==> config.mk <==
export PLATFORM = asap7
export DESIGN_NAME = partial_product_seq
export DESIGN_NICKNAME = d
export VERILOG_FILES = /design/src/rtl/partial_product_seq.sv
export SDC_FILE = /design/constraint.sdc
export NUM_CORES = 1
export LEC_CHECK = 0
export BUFFER_PORTS_ARGS = -buffer_cell BUFx2_ASAP7_75t_R
export CORE_MARGIN = 1.2
export CORE_UTILIZATION = 51
export CORNER = BC
export CTS_CLUSTER_SIZE = 30
export DETAILED_ROUTE_END_ITERATION = 10
export GPL_TIMING_DRIVEN = 0
export PLACE_DENSITY = 0.81
export SLEW_MARGIN = 20
export SYNTH_ARGS = -nofsm -noshare
export SYNTH_HDL_FRONTEND = slang
export SYNTH_SLANG_ARGS = --single-unit
==> constraint.sdc <==
# times in ps, capacitances in fF
create_clock -name clk -period 1100 [get_ports clk]
set_clock_uncertainty 5 [all_clocks]
set_input_delay 55 -clock clk [delete_from_list [all_inputs] [get_ports clk]]
set_output_delay 55 -clock clk [all_outputs]
set_load 2 [all_outputs]
==> src/rtl/partial_product_seq.sv <==
// partial_product_seq
//   Sequential 2-limb x 2-limb unsigned multiplier. An accepted operand pair
//   is split into LIMB_W-bit limbs and four limb products are streamed out
//   one per beat on the pp_* channel. Each accepted beat is also shifted to
//   its weight and added into an internal accumulator. Once all four beats
//   have been accepted, the full product is offered on the res_* channel.
//
// Ports
//   clk        rising-edge clock
//   rst_n      asynchronous active-low reset
//   in_valid   operand pair valid
//   in_ready   block idle, can take an operand pair
//   a, b       2*LIMB_W-bit unsigned operands
//   pp_valid   partial-product beat valid
//   pp_ready   downstream accepts the beat
//   pp_data    limb product, 2*LIMB_W bits
//   pp_shift   weight of pp_data in LIMB_W units (0, 1 or 2)
//   pp_last    set on the fourth beat
//   res_valid  full product valid
//   res_ready  downstream accepts the product
//   res        4*LIMB_W-bit product a*b
//
// state | meaning
// ------+--------------------------------------------------------------
// IDLE  | waiting for an operand pair, in_ready=1
// EMIT  | streaming beat k (0..3) of the latched operands, pp_valid=1
// DONE  | full product on res, res_valid=1, waiting for res_ready
module partial_product_seq #(
  parameter int LIMB_W = 12
) (
  input  logic                  clk,
  input  logic                  rst_n,
  input  logic                  in_valid,
  output logic                  in_ready,
  input  logic [2*LIMB_W-1:0]   a,
  input  logic [2*LIMB_W-1:0]   b,
  output logic                  pp_valid,
  input  logic                  pp_ready,
  output logic [2*LIMB_W-1:0]   pp_data,
  output logic [1:0]            pp_shift,
  output logic                  pp_last,
  output logic                  res_valid,
  input  logic                  res_ready,
  output logic [4*LIMB_W-1:0]   res
);

  localparam logic [1:0] S_IDLE = 2'd0;
  localparam logic [1:0] S_EMIT = 2'd1;
  localparam logic [1:0] S_DONE = 2'd2;

  logic [1:0]            r_state;
  logic [1:0]            r_k;
  logic [2*LIMB_W-1:0]   r_a;
  logic [2*LIMB_W-1:0]   r_b;
  logic [4*LIMB_W-1:0]   r_acc;

  logic [LIMB_W-1:0]     w_x;
  logic [LIMB_W-1:0]     w_y;
  logic [2*LIMB_W-1:0]   w_prod;
  logic [4*LIMB_W-1:0]   w_pp_ext;
  logic [4*LIMB_W-1:0]   w_pp_wtd;

  // Beat order aL*bL, aH*bL, aL*bH, aH*bH: k[0] picks the a limb and k[1]
  // picks the b limb, so one multiplier serves all four beats.
  assign w_x    = r_k[0] ? r_a[2*LIMB_W-1:LIMB_W] : r_a[LIMB_W-1:0];
  assign w_y    = r_k[1] ? r_b[2*LIMB_W-1:LIMB_W] : r_b[LIMB_W-1:0];
  assign w_prod = {{LIMB_W{1'b0}}, w_x} * {{LIMB_W{1'b0}}, w_y};

  // Weight is the number of high limbs involved: 0, 1, 1, 2.
  assign pp_shift = {r_k[1] & r_k[0], r_k[1] ^ r_k[0]};
  assign pp_data  = w_prod;

  assign w_pp_ext = {{(2*LIMB_W){1'b0}}, w_prod};

  always_comb begin
    w_pp_wtd = w_pp_ext;
    case (pp_shift)
      2'd1:    w_pp_wtd = w_pp_ext << LIMB_W;
      2'd2:    w_pp_wtd = w_pp_ext << (2*LIMB_W);
      default: w_pp_wtd = w_pp_ext;
    endcase
  end

  assign in_ready  = (r_state == S_IDLE);
  assign pp_valid  = (r_state == S_EMIT);
  assign pp_last   = (r_state == S_EMIT) && (r_k == 2'd3);
  assign res_valid = (r_state == S_DONE);
  assign res       = r_acc;

  always_ff @(posedge clk or negedge rst_n) begin
    if (!rst_n) begin
      r_state <= S_IDLE;
      r_k     <= 2'd0;
      r_a     <= '0;
      r_b     <= '0;
      r_acc   <= '0;
    end else begin
      case (r_state)
        S_IDLE: begin
          if (in_valid) begin
            r_a     <= a;
            r_b     <= b;
            r_acc   <= '0;
            r_k     <= 2'd0;
            r_state <= S_EMIT;
          end
        end
        S_EMIT: begin
          if (pp_ready) begin
            // Sum of the four weighted limb products is exactly a*b, which
            // fits in 4*LIMB_W bits, so the add never wraps.
            r_acc <= r_acc + w_pp_wtd;
            r_k   <= r_k + 2'd1;
            if (r_k == 2'd3) begin
              r_state <= S_DONE;
            end
          end
        end
        S_DONE: begin
          // res keeps r_acc after the handshake; only a new accept clears it.
          if (res_ready) begin
            r_state <= S_IDLE;
          end
        end
        default: r_state <= S_IDLE;
      endcase
    end
  end

endmodule

== Word level (Yosys, flattened, before mapping) ==
Cells that the tools add are included.

* Bits in registers: 100
* Bits in latches: 0
* Memory bits (writable): 0
* ROM bits: 0
* Input port bits: 53
* Output and inout bits: 78
* Word-level logic and storage cells: 39
* Memories: 0

* $add $sub $neg: 2
* Multiply operators: 1
* Div/mod/pow operators: 0
* Magnitude comparators: 0
* Equality and inequality tests: 9
* Shifts and indexed selects: 0
* Muxes and demuxes: 14
* Bitwise logic cells: 2
* Reduce and logical (&&, ||, !) cells: 6

{| class="wikitable"
|+ Operator list
! kind !! number
|-
| 48-bit case mux with 2 select lines || 2
|-
| 48-bit 2-to-1 mux || 2
|-
| 48-bit adder || 1
|-
| 12-bit by 12-bit multiplier with 24-bit output || 1
|-
| 12-bit 2-to-1 mux || 2
|-
| 2-bit 2-to-1 mux || 6
|-
| 2-bit == test, second input constant || 3
|-
| 2-bit by 1-bit != test with 1-bit output, second input constant || 3
|-
| 2-bit case mux with 3 select lines || 1
|-
| 2-bit by 1-bit == test with 1-bit output, second input constant || 2
|-
| 2-bit case mux with 2 select lines || 1
|-
| 4-bit AND reduction || 1
|-
| 3-bit AND reduction || 1
|-
| 2-bit by 1-bit adder with 2-bit output, second input constant || 1
|-
| 2-bit zero test || 1
|-
| 2-bit != test, second input constant || 1
|-
| 2-bit AND reduction || 1
|-
| 2-bit nonzero test || 1
|-
| 1-bit bitwise AND || 1
|-
| 1-bit logical AND || 1
|-
| 1-bit bitwise XOR || 1
|}

== Depth between registers and ports, before layout ==
Gate-level depths: netlist (run 1).

* Word-level depth: 6
* Gate-level depth with buffers: 32

== Worst setup path after synthesis (run 1) ==
OpenSTA, ideal clock, no wires.

* Path kind: flip-flop to flip-flop
* Start: reg r_k[1]
* End: reg r_acc[45] (netlist: res[45])
* Setup time: 14.8 ps
* Arrival: 890.6 ps
* Setup slack: 189.5 ps
* Stages on the path, launching flop included: 33
* Path buffers: 3
* Period minus slack after synthesis: 910.5 ps
* Cell sequence: DFFASRHQNx1 -> BUFx6f -> BUFx2 -> AND2x2 -> AO21x1 -> BUFx2 -> NOR2x1 -> FAx1 -> NOR2x1 -> FAx1 -> XOR2x2 -> FAx1 -> AO21x1 -> OR2x2 -> OR4x1 -> AO22x1 -> AND2x2 -> XNOR2x2 -> AND2x2 -> FAx1 -> FAx1 -> INVx1 -> OR3x1 -> AO21x1 -> OA211x2 -> AO221x1 -> NAND3x1 -> AO21x1 -> AO211x2 -> AO211x2 -> AND4x1 -> OR4x1 -> AO22x1

* Cells in the longest elaborated chain, start to end: 6
* Elaborated cells between the ends (all ways): 10

{| class="wikitable"
|+ RTL lines
! item !! RTL line !! RTL
|-
| start: declaration || 52 || <nowiki>logic [1:0] r_k;</nowiki>
|-
| start signal: assignment || 113 || <nowiki>r_k <= r_k + 2'd1;</nowiki>
|-
| 12-bit 2-to-1 mux || 66 || <nowiki>assign w_y = r_k[1] ? r_b[2*LIMB_W-1:LIMB_W] : r_b[LIMB_W-1:0];</nowiki>
|-
| 12-bit by 12-bit multiplier with 24-bit output || 67 || <nowiki>assign w_prod = {{LIMB_W{1'b0}}, w_x} * {{LIMB_W{1'b0}}, w_y};</nowiki>
|-
| named net pp_data[7] || 39 || <nowiki>output logic [2*LIMB_W-1:0] pp_data,</nowiki>
|-
| 48-bit case mux with 2 select lines || 77 || <nowiki>case (pp_shift)</nowiki>
|-
| 48-bit adder || 112 || <nowiki>r_acc <= r_acc + w_pp_wtd;</nowiki>
|-
| 48-bit 2-to-1 mux || 109 || <nowiki>if (pp_ready) begin</nowiki>
|-
| 48-bit case mux with 2 select lines || 98 || <nowiki>case (r_state)</nowiki>
|-
| end signal: assignment || 112 ||
|-
| end: declaration || 55 || <nowiki>logic [4*LIMB_W-1:0] r_acc;</nowiki>
|}

The timed path passes the listed nets, and every way through them passes these cells. The select of a mux whose other input is x is not followed.
A chain may end at the register's enable or synchronous reset.

== Worst setup path after layout (run 1) ==
* Start: reg r_k[1]
* End: reg r_acc[47] (netlist: res[47])

* Cells in the longest elaborated chain, start to end: 6
* Elaborated cells between the ends (all ways): 10

{| class="wikitable"
|+ RTL lines
! item !! RTL line
|-
| 12-bit 2-to-1 mux (tied with other cells) || 66
|-
| 12-bit by 12-bit multiplier with 24-bit output (tied with other cells) || 67
|-
| 48-bit case mux with 2 select lines (*) || 77
|-
| 48-bit adder (*) || 112
|-
| 48-bit 2-to-1 mux (*) || 109
|-
| 48-bit case mux with 2 select lines (*) || 98
|}

Mark *: on every way between the ends. The rest lies on a longest branch, timed or not. The select of a mux whose other input is x is not followed.

==> metrics.cfg, run 1 <==
[outcome]
status = completed

[route]
dr_wl_m3_mm = 2.742
drc = 0
dr_wl_m4_um = 737
routed_wl_mm = 5.363
firstDrtPassIters = 4
drt-m2-wl_mm = 1.703
vias = 17320
highest_layer = M6
final_antenna_net_count = 0
drt_iter0_drc = 428
vias_per_cell = 7.875
avgRoutedWirePerCell_um = 2.439

[cts]
cts_post_setup_buffers_inserted = 0
cts_sinks = 100
clock_path_buffers = 2
insertion_delay_ps = 58
htree_levels = 3
cts_hold_buf = 1
cts.repair.resized = 0
root_buffer = BUFx4
cts_tree = built
cts_buffers = 9
clk_pin_slew_ps = 27

[sta]
hold_viol = 0
rsz0062_at_grt = false
slew_violations = 0
max_freq_ghz = 0.9850
period_needed_ps = 1015
period_share_pct = 92.30
fin_setup_tns_ps = 0
setup_viol = 0
tightest_slew_ps = 111.5
relSlewSlack_pct = 65.15

[critical_path]
crit_required_ps = 1138
rr_endpoint = res[47]$_DFFE_PN0P_
r2r_cells = 32
cp_max_fo = 10
cp.arrival_ps = 1053
start_kind = flip-flop
critPathKind = flip-flop to flip-flop
crit_buf_inv = 4
reg2reg_from = r_k[1]$_DFFE_PN0P_
r2r_slack_ps = 85
slowest_stage = FAx1
cpPeakStageDelay_ps = 83
cp-end-kind = flip-flop
crit_family = adder cells

[logic_synthesis]
synthFlopType = DFFASRHQNx1
ys_top_cells_by_area = DFFASRHQNx1 (18%), FAx1 (9.3%), XNOR2x2 (9.2%)
ys_ff_latch = 100
syn-cell-area_um2 = 216.2
synth_top_area_share_pct = 17.53
syn_avg_cell_area_um2 = 0.1210
ys_types = 51
synth_top_area_cell = DFFASRHQNx1
yosysWarnings = 1
synthCells = 1787
ys_seq_area_share_pct = 17.53
async_flop_share_pct = 100.0

[global_route]
grt_pass1_wl_mm = 8.295
grt_usage_pct = 12.09
overflow = 0
grt_max_degree = 50
grt_pass1_vias = 15750

[cells_and_area]
n_fill_cell = 2114
final_core_util_pct = 57.45
drive_gt1_share_pct = 37.14
layout.nets = 2195
area_growth_pct = 10.40
n_antenna_cell = 0
mostFrequentLayoutCells = INVx1 (222), BUFx2 (220), NOR2x1 (201)
multi_input_area_um2 = 162.0
mostFrequentLayoutCell = INVx1
seq_area_um2 = 37.91

[hold_path]
min_from = b[20]
hp-class = primary input to flip-flop
whs_path_depth = 2
min_delay_worst_endpoint = r_b[20]$_DFFE_PN0P_

[placement]
place_congestion = 0.6453
portBuffers = 129
place_hpwl_mm = 4.556

[die]
num_io_pins = 131
num_rows = 75
die_y_um = 22.99
dieArea_um2 = 528.5
coreArea_um2 = 415.5
dieWidth_um = 22.99
start_util_pct = 52.03

[job]
cap_violations = 0

worst register-to-register path, delay by kind of cell (launching register included):
family	cells	stage delay, ps
AND/OR/NAND/NOR	11	241
buffers and inverters	4	102
XOR/XNOR	2	61
flip-flops	1	55
adder cells (fa/ha/maj)	5	277
AO/OA/AOI/OAI	10	262
registers in the layout (all words and copies together) (netlist names):
signal and cells:
r_state 2, res 48, r_a 24, r_k 2, r_b 24
routing by layer:
layer | vias up | GRT usage (%)
M4 | 168 | 3.482
M7 | - | 0
M3 | 1365 | 25.62
M2 | 9580 | 26.63
M1 | 6199 | -
M5 | 6 | 2.877
M6 | 0 | 0
layout make-up:
class / instances / share of cell area (%)
Tie cell: 100 / 1.832
Inverter: 227 / 4.196
Clock inverter: 7 / 0.6841
Multi-Input combinational cell: 1377 / 67.87
Clock buffer: 9 / 0.3848
Buffer: 82 / 2.620
Timing Repair Buffer: 147 / 4.703
Sequential cell: 100 / 15.88
Tap cell: 150 / 1.832
worst max-delay path by stage:
stage                             from                  end  slack [ps]  cells after the start
floorplan           r_k[1]$_DFFE_PN0P_  res[45]$_DFFE_PN0P_         190                     32
global placement    r_k[1]$_DFFE_PN0P_  res[47]$_DFFE_PN0P_         107                     32
detailed placement  r_k[1]$_DFFE_PN0P_  res[47]$_DFFE_PN0P_          97                     32
CTS                 r_k[1]$_DFFE_PN0P_  res[47]$_DFFE_PN0P_          91                     32
global route        r_k[1]$_DFFE_PN0P_  res[47]$_DFFE_PN0P_          51                     32
finish              r_k[1]$_DFFE_PN0P_  res[47]$_DFFE_PN0P_          85                     32
metrics by stage:
step | cells | hold WS, ps | setup slack, ps | cell area [um^2]
2_1_floorplan | 1886 | 32.08 | 189.5 | 220.6
3_3_place_gp | 2165 | 33.23 | 106.7 | 234.3
3_5_place_dp | 2167 | 33.65 | 96.72 | 235.0
4_1_cts | 2184 | 0.3806 | 91.00 | 237.6
5_1_grt | 2199 | 0.01500 | 50.81 | 238.7
6_report | 2199 | 2.235 | 84.74 | 238.7
kinds of logic after synthesis:
group,after synthesis,synth area share [%]
AND/OR/NAND/NOR,656,27.80
AO/OA/AOI/OAI,408,22.58
flip-flops,100,17.53
adder cells (fa/ha/maj),149,12.35
other,1,0.02023
buffers and inverters,309,7.525
XOR/XNOR,164,12.20
cell usage after synthesis, drive strengths merged (2+ instances only):
master     instances
AND2              99
AND3              63
AND4              29
AND5               2
AO21             154
AO211             12
AO22               4
AO221             14
AO31              16
AO32              34
AOI21             26
AOI211             8
AOI22              7
AOI221             3
BUF               82
DFFASRHQN        100
FA                98
INV              227
MAJ               51
NAND2             73
NAND3              7
NOR2             202
NOR3              12
OA21              45
OA211             22
OA22               3
OA31              13
OA33               2
OAI21             39
OAI22              5
OR2               80
OR3               57
OR4               26
OR5                6
XNOR2            128
XOR2              36
Power of run 1 is left out: the tool's default activity adds up to more than one toggle a clock period on the data nets, which glitch-free logic cannot reach.
==> inputs of run 2 (changes only) <==
- PLACE_DENSITY: 0.81 -> 0.8
==> metrics.cfg, run 2 (synthesis gave the netlist of run 1 again) <==
[sta]
hold_viol = 0  ; unchanged
tightest_slew_ps = 119.8  ; +8.287 ps
fin_hold_ws_ps = 4.632  ; +2.397 ps
max_freq_ghz = 0.9842  ; about the same
fin_setup_tns_ps = 0  ; unchanged
setup_viol = 0  ; unchanged
relSlewSlack_pct = 62.56  ; -2.6 points
period_needed_ps = 1016  ; +0.7636 ps
rsz0062_at_grt = false
slew_violations = 0  ; unchanged
period_share_pct = 92.37  ; about the same

[critical_path]
critPathKind = flip-flop to flip-flop
slowest_stage = FAx1
cp-end-kind = flip-flop
crit_buf_inv = 4  ; unchanged
start_kind = flip-flop
cpPeakStageDelay_ps = 88  ; +5 ps
crit_required_ps = 1135  ; -2 ps
cp_max_fo = 10  ; unchanged
crit_top_cell = FAx1
crit_family = adder cells
cp.arrival_ps = 1052  ; -2 ps

[route]
dr_wl_m4_um = 739  ; +0.27%
drt-m2-wl_mm = 1.715  ; +0.70%
routed_wl_mm = 5.363  ; unchanged
dr_wl_m3_mm = 2.761  ; +0.69%
vias_per_cell = 7.843  ; -0.41%
firstDrtPassIters = 4  ; unchanged
drt_iter0_drc = 390  ; -8.9%
avgRoutedWirePerCell_um = 2.448  ; +0.37%
vias = 17180  ; -0.77%
drc = 0  ; unchanged
final_antenna_net_count = 0  ; unchanged

[cts]
clock_path_buffers = 2  ; unchanged
cts_tree = built
htree_levels = 3  ; unchanged
cts_sinks = 100  ; unchanged
root_buffer = BUFx4
cts.repair.resized = 0  ; unchanged
insertion_delay_ps = 55  ; -3 ps
cts_buffers = 9  ; unchanged
clk_pin_slew_ps = 28  ; about the same

[cells_and_area]
largest_register_ff_count = 48  ; unchanged
n_antenna_cell = 0  ; unchanged
seq_area_um2 = 37.91  ; unchanged
n_fill_cell = 2157  ; +2.0%
area_growth_pct = 10.23
mostFrequentLayoutCell = INVx1
final_area_um2 = 238.3  ; -0.15%
multi_input_area_um2 = 162.0  ; unchanged
mostFrequentLayoutCells = INVx1 (222), BUFx2 (212), NOR2x1 (201)
layout.nets = 2187  ; -0.36%
drive_gt1_share_pct = 36.89  ; -0.25 points

[global_route]
overflow = 0  ; unchanged
grt_max_degree = 51  ; +2.0%
grt_pass1_vias = 15850  ; +0.60%
grt_pass1_wl_mm = 8.380  ; +1.0%
grt_usage_pct = 12.13  ; +0.047 points

[outcome]
status = completed

[hold_path]
hp-class = primary input to async pin

[placement]
place_congestion = 0.6448  ; about the same
place_hpwl_mm = 4.567  ; +0.23%
dpl_cell_area_um2 = 235.0  ; unchanged
portBuffers = 129  ; unchanged

[die]
num_io_pins = 131  ; unchanged
dieWidth_um = 22.99  ; unchanged
coreArea_um2 = 415.5  ; unchanged
die_y_um = 22.99  ; unchanged
dieArea_um2 = 528.5  ; unchanged
num_rows = 75  ; unchanged
start_util_pct = 52.03  ; unchanged

[job]
cap_violations = 0  ; unchanged

==> run 2: final cells by class <==
| cell class | count | share of cell area (%) |
|---|---|---|
| plain buffers | 82 | 2.624 |
| tie cells | 100 | 1.835 |
| well taps | 150 | 1.835 |
| clock buffers | 9 | 0.3854 |
| repair buffers | 139 | 4.466 |
| inverters | 227 | 4.203 |
| multi-input cells | 1377 | 67.97 |
| flip-flops and latches | 100 | 15.91 |
| clock inverters | 7 | 0.7769 |
==> run 2: per-stage QoR <==
stage               cells  setup slack, ps  util, %
floorplan            1886            189.5        -
global placement     2165            104.4    56.39
detailed placement   2167            94.97    56.55
CTS                  2184            89.44    57.24
global route         2191            52.38    57.36
finish               2191            83.98    57.36
==> run 2: what timing repair did <==
item | 4_1_cts | 5_1_grt
hold buffers | 1 | 7
endpoints found under the setup margin | 0 | 0
setup buffers | 0 | 0
hold endpoints to repair | 14 | 7
==> run 2: path summary, 6_finish.rpt <==
kind | startpoint | end | slack (ps) | cells after the start
worst max-delay path | r_k[1]$_DFFE_PN0P_ | res[45]$_DFFE_PN0P_ | 84 | 32
worst min-delay path | rst_n | res[34]$_DFFE_PN0P_ | 5 | 2
worst max register to register | r_k[1]$_DFFE_PN0P_ | res[45]$_DFFE_PN0P_ | 84 | 32
worst min register to register | res[46]$_DFFE_PN0P_ | res[46]$_DFFE_PN0P_ | 35 | 1
max in group asynchronous | rst_n | r_b[3]$_DFFE_PN0P_ | 985 | 4
min in group clk | b[21] | r_b[21]$_DFFE_PN0P_ | 5 | 2
==> run 2: routing by layer <==
layer | track usage [%] | up-vias | share of wire (%)
M3 | 26.00 | 1367 | 51
M5 | 2.261 | 0 | 2.7
M1 | - | 6183 | -
M2 | 27.34 | 9507 | 32
M7 | 0 | - | 0
M6 | 0 | 0 | 0
M4 | 3.112 | 127 | 14
Power of run 2 is left out for the same reason.
==> inputs of run 3 (changes only) <==
==> constraint.sdc (replaced) <==
# times in ps, capacitances in fF
create_clock -name clk -period 1100 [get_ports clk]
set_clock_uncertainty 5 [all_clocks]
set_input_delay 110 -clock clk [delete_from_list [all_inputs] [get_ports clk]]
set_output_delay 110 -clock clk [all_outputs]
set_load 2 [all_outputs]
==> metrics.cfg, run 3 (synthesis gave the netlist of run 1 again) <==
[global_route]
grt_max_degree = 51  ; unchanged
grt_pass1_vias = 15850  ; unchanged
grt_usage_pct = 12.13  ; unchanged
grt_pass1_wl_mm = 8.380  ; unchanged
overflow = 0  ; unchanged

[cells_and_area]
mostFrequentLayoutCell = INVx1
area_growth_pct = 9.960
n_antenna_cell = 0  ; unchanged
layout.nets = 2179  ; -0.37%
largest_register_ff_count = 48  ; unchanged
final_area_um2 = 237.8  ; -0.24%
drive_gt1_share_pct = 36.65  ; -0.25 points
n_fill_cell = 2160  ; +0.14%
mostFrequentLayoutCells = INVx1 (222), BUFx2 (204), NOR2x1 (201)

[route]
firstDrtPassIters = 4  ; unchanged
routed_wl_mm = 5.355  ; -0.15%
drc = 0  ; unchanged
vias_per_cell = 7.859  ; +0.20%
vias = 17160  ; -0.16%
drt_iter0_drc = 390  ; unchanged
final_antenna_net_count = 0  ; unchanged
avgRoutedWirePerCell_um = 2.453  ; +0.22%

[cts]
cts_hold_buf = 0  ; -1
clock_path_buffers = 2  ; unchanged
insertion_delay_ps = 55  ; about the same
cts_sinks = 100  ; unchanged
cts_buffers = 9  ; unchanged
htree_levels = 3  ; unchanged
cts_tree = built
clk_pin_slew_ps = 27  ; about the same
root_buffer = BUFx4
cts.repair.resized = 0  ; unchanged
cts_post_setup_buffers_inserted = 0  ; unchanged

[critical_path]
crit_required_ps = 1137  ; about the same
r2r_cells = 32  ; unchanged
critPathKind = flip-flop to flip-flop
cpPeakStageDelay_ps = 90  ; +2 ps
cp-end-kind = flip-flop
cp_max_fo = 10  ; unchanged
start_kind = flip-flop
slowest_stage = FAx1
cp.arrival_ps = 1055  ; +3 ps

[sta]
relSlewSlack_pct = 61.84  ; -0.72 points
period_share_pct = 92.55  ; +0.18 points
slew_violations = 0  ; unchanged
fin_setup_tns_ps = 0  ; unchanged
hold_viol = 0  ; unchanged
period_needed_ps = 1018  ; +2.025 ps
max_freq_ghz = 0.9823  ; -0.20%
rsz0062_at_grt = false
setup_viol = 0  ; unchanged
tightest_slew_ps = 122.1  ; +2.314 ps

[die]
die_y_um = 22.99  ; unchanged
num_rows = 75  ; unchanged
dieWidth_um = 22.99  ; unchanged
coreArea_um2 = 415.5  ; unchanged
num_io_pins = 131  ; unchanged
start_util_pct = 52.03  ; unchanged
dieArea_um2 = 528.5  ; unchanged

[placement]
dpl_cell_area_um2 = 235.0  ; unchanged
place_congestion = 0.6448  ; unchanged
portBuffers = 129  ; unchanged
place_hpwl_mm = 4.567  ; unchanged

[outcome]
status = completed

[hold_path]
hp-class = flip-flop to flip-flop
whs_path_depth = 1

[job]
cap_violations = 0  ; unchanged

-- run 3: final cells by class --
class                      count  area (um^2)  share of cell area, %
multi-input combinational   1377        162.0                  68.14
clock inverter                 7        1.852                 0.7788
tie                          100        4.374                  1.840
sequential                   100        37.91                  15.94
inverter                     227        10.02                  4.213
timing repair buffer         131        10.06                  4.231
buffer                        82        6.255                  2.631
tap                          150        4.374                  1.840
clock buffer                   9       0.9185                 0.3863
-- run 3: stage by stage --
| stage | std cells | hold slack, ps | utilization [%] | setup slack (ps) |
|---|---|---|---|---|
| final | 2183 | 34.64 | 57.22 | 81.95 |
| after global routing | 2183 | 35.81 | 57.22 | 52.38 |
| after CTS | 2183 | 34.20 | 57.22 | 89.44 |
| after floorplan | 1886 | 32.08 | - | 189.5 |
| after detailed placement | 2167 | 33.83 | 56.55 | 94.97 |
| after global placement | 2165 | 33.19 | 56.39 | 104.4 |
-- run 3: path summary, 6_finish.rpt --
path | end | slack [ps] | from
setup / recovery | res[47]$_DFFE_PN0P_ | 82 | r_k[1]$_DFFE_PN0P_
hold / removal | res[46]$_DFFE_PN0P_ | 35 | res[46]$_DFFE_PN0P_
setup reg to reg | res[47]$_DFFE_PN0P_ | 82 | r_k[1]$_DFFE_PN0P_
hold reg to reg | res[46]$_DFFE_PN0P_ | 35 | res[46]$_DFFE_PN0P_
max in group asynchronous | r_b[3]$_DFFE_PN0P_ | 942 | rst_n
min in group asynchronous | res[34]$_DFFE_PN0P_ | 49 | rst_n
-- run 3: metal layers --
| metal | up-vias | wire, um | share of wire, % | GRT usage, % |
|---|---|---|---|---|
| M3 | 1341 | 2751 | 51 | 26.00 |
| M2 | 9507 | 1718 | 32 | 27.34 |
| M6 | 0 | 5 | 0.093 | 0 |
| M7 | - | 0 | 0 | 0 |
| M4 | 134 | 733 | 14 | 3.112 |
| M5 | 6 | 146 | 2.7 | 2.261 |
| M1 | 6168 | - | - | - |
-- run 3: worst max-delay path, delay by kind of cell, from the launching register on --
family                   cells  cell delay [ps]
AND/OR/NAND/NOR             11              236
flip-flops                   1               55
buffers and inverters        4               99
adder cells (fa/ha/maj)      5              282
XOR/XNOR                     2               60
AO/OA/AOI/OAI               10              256
Power of run 3 is left out for the same reason.
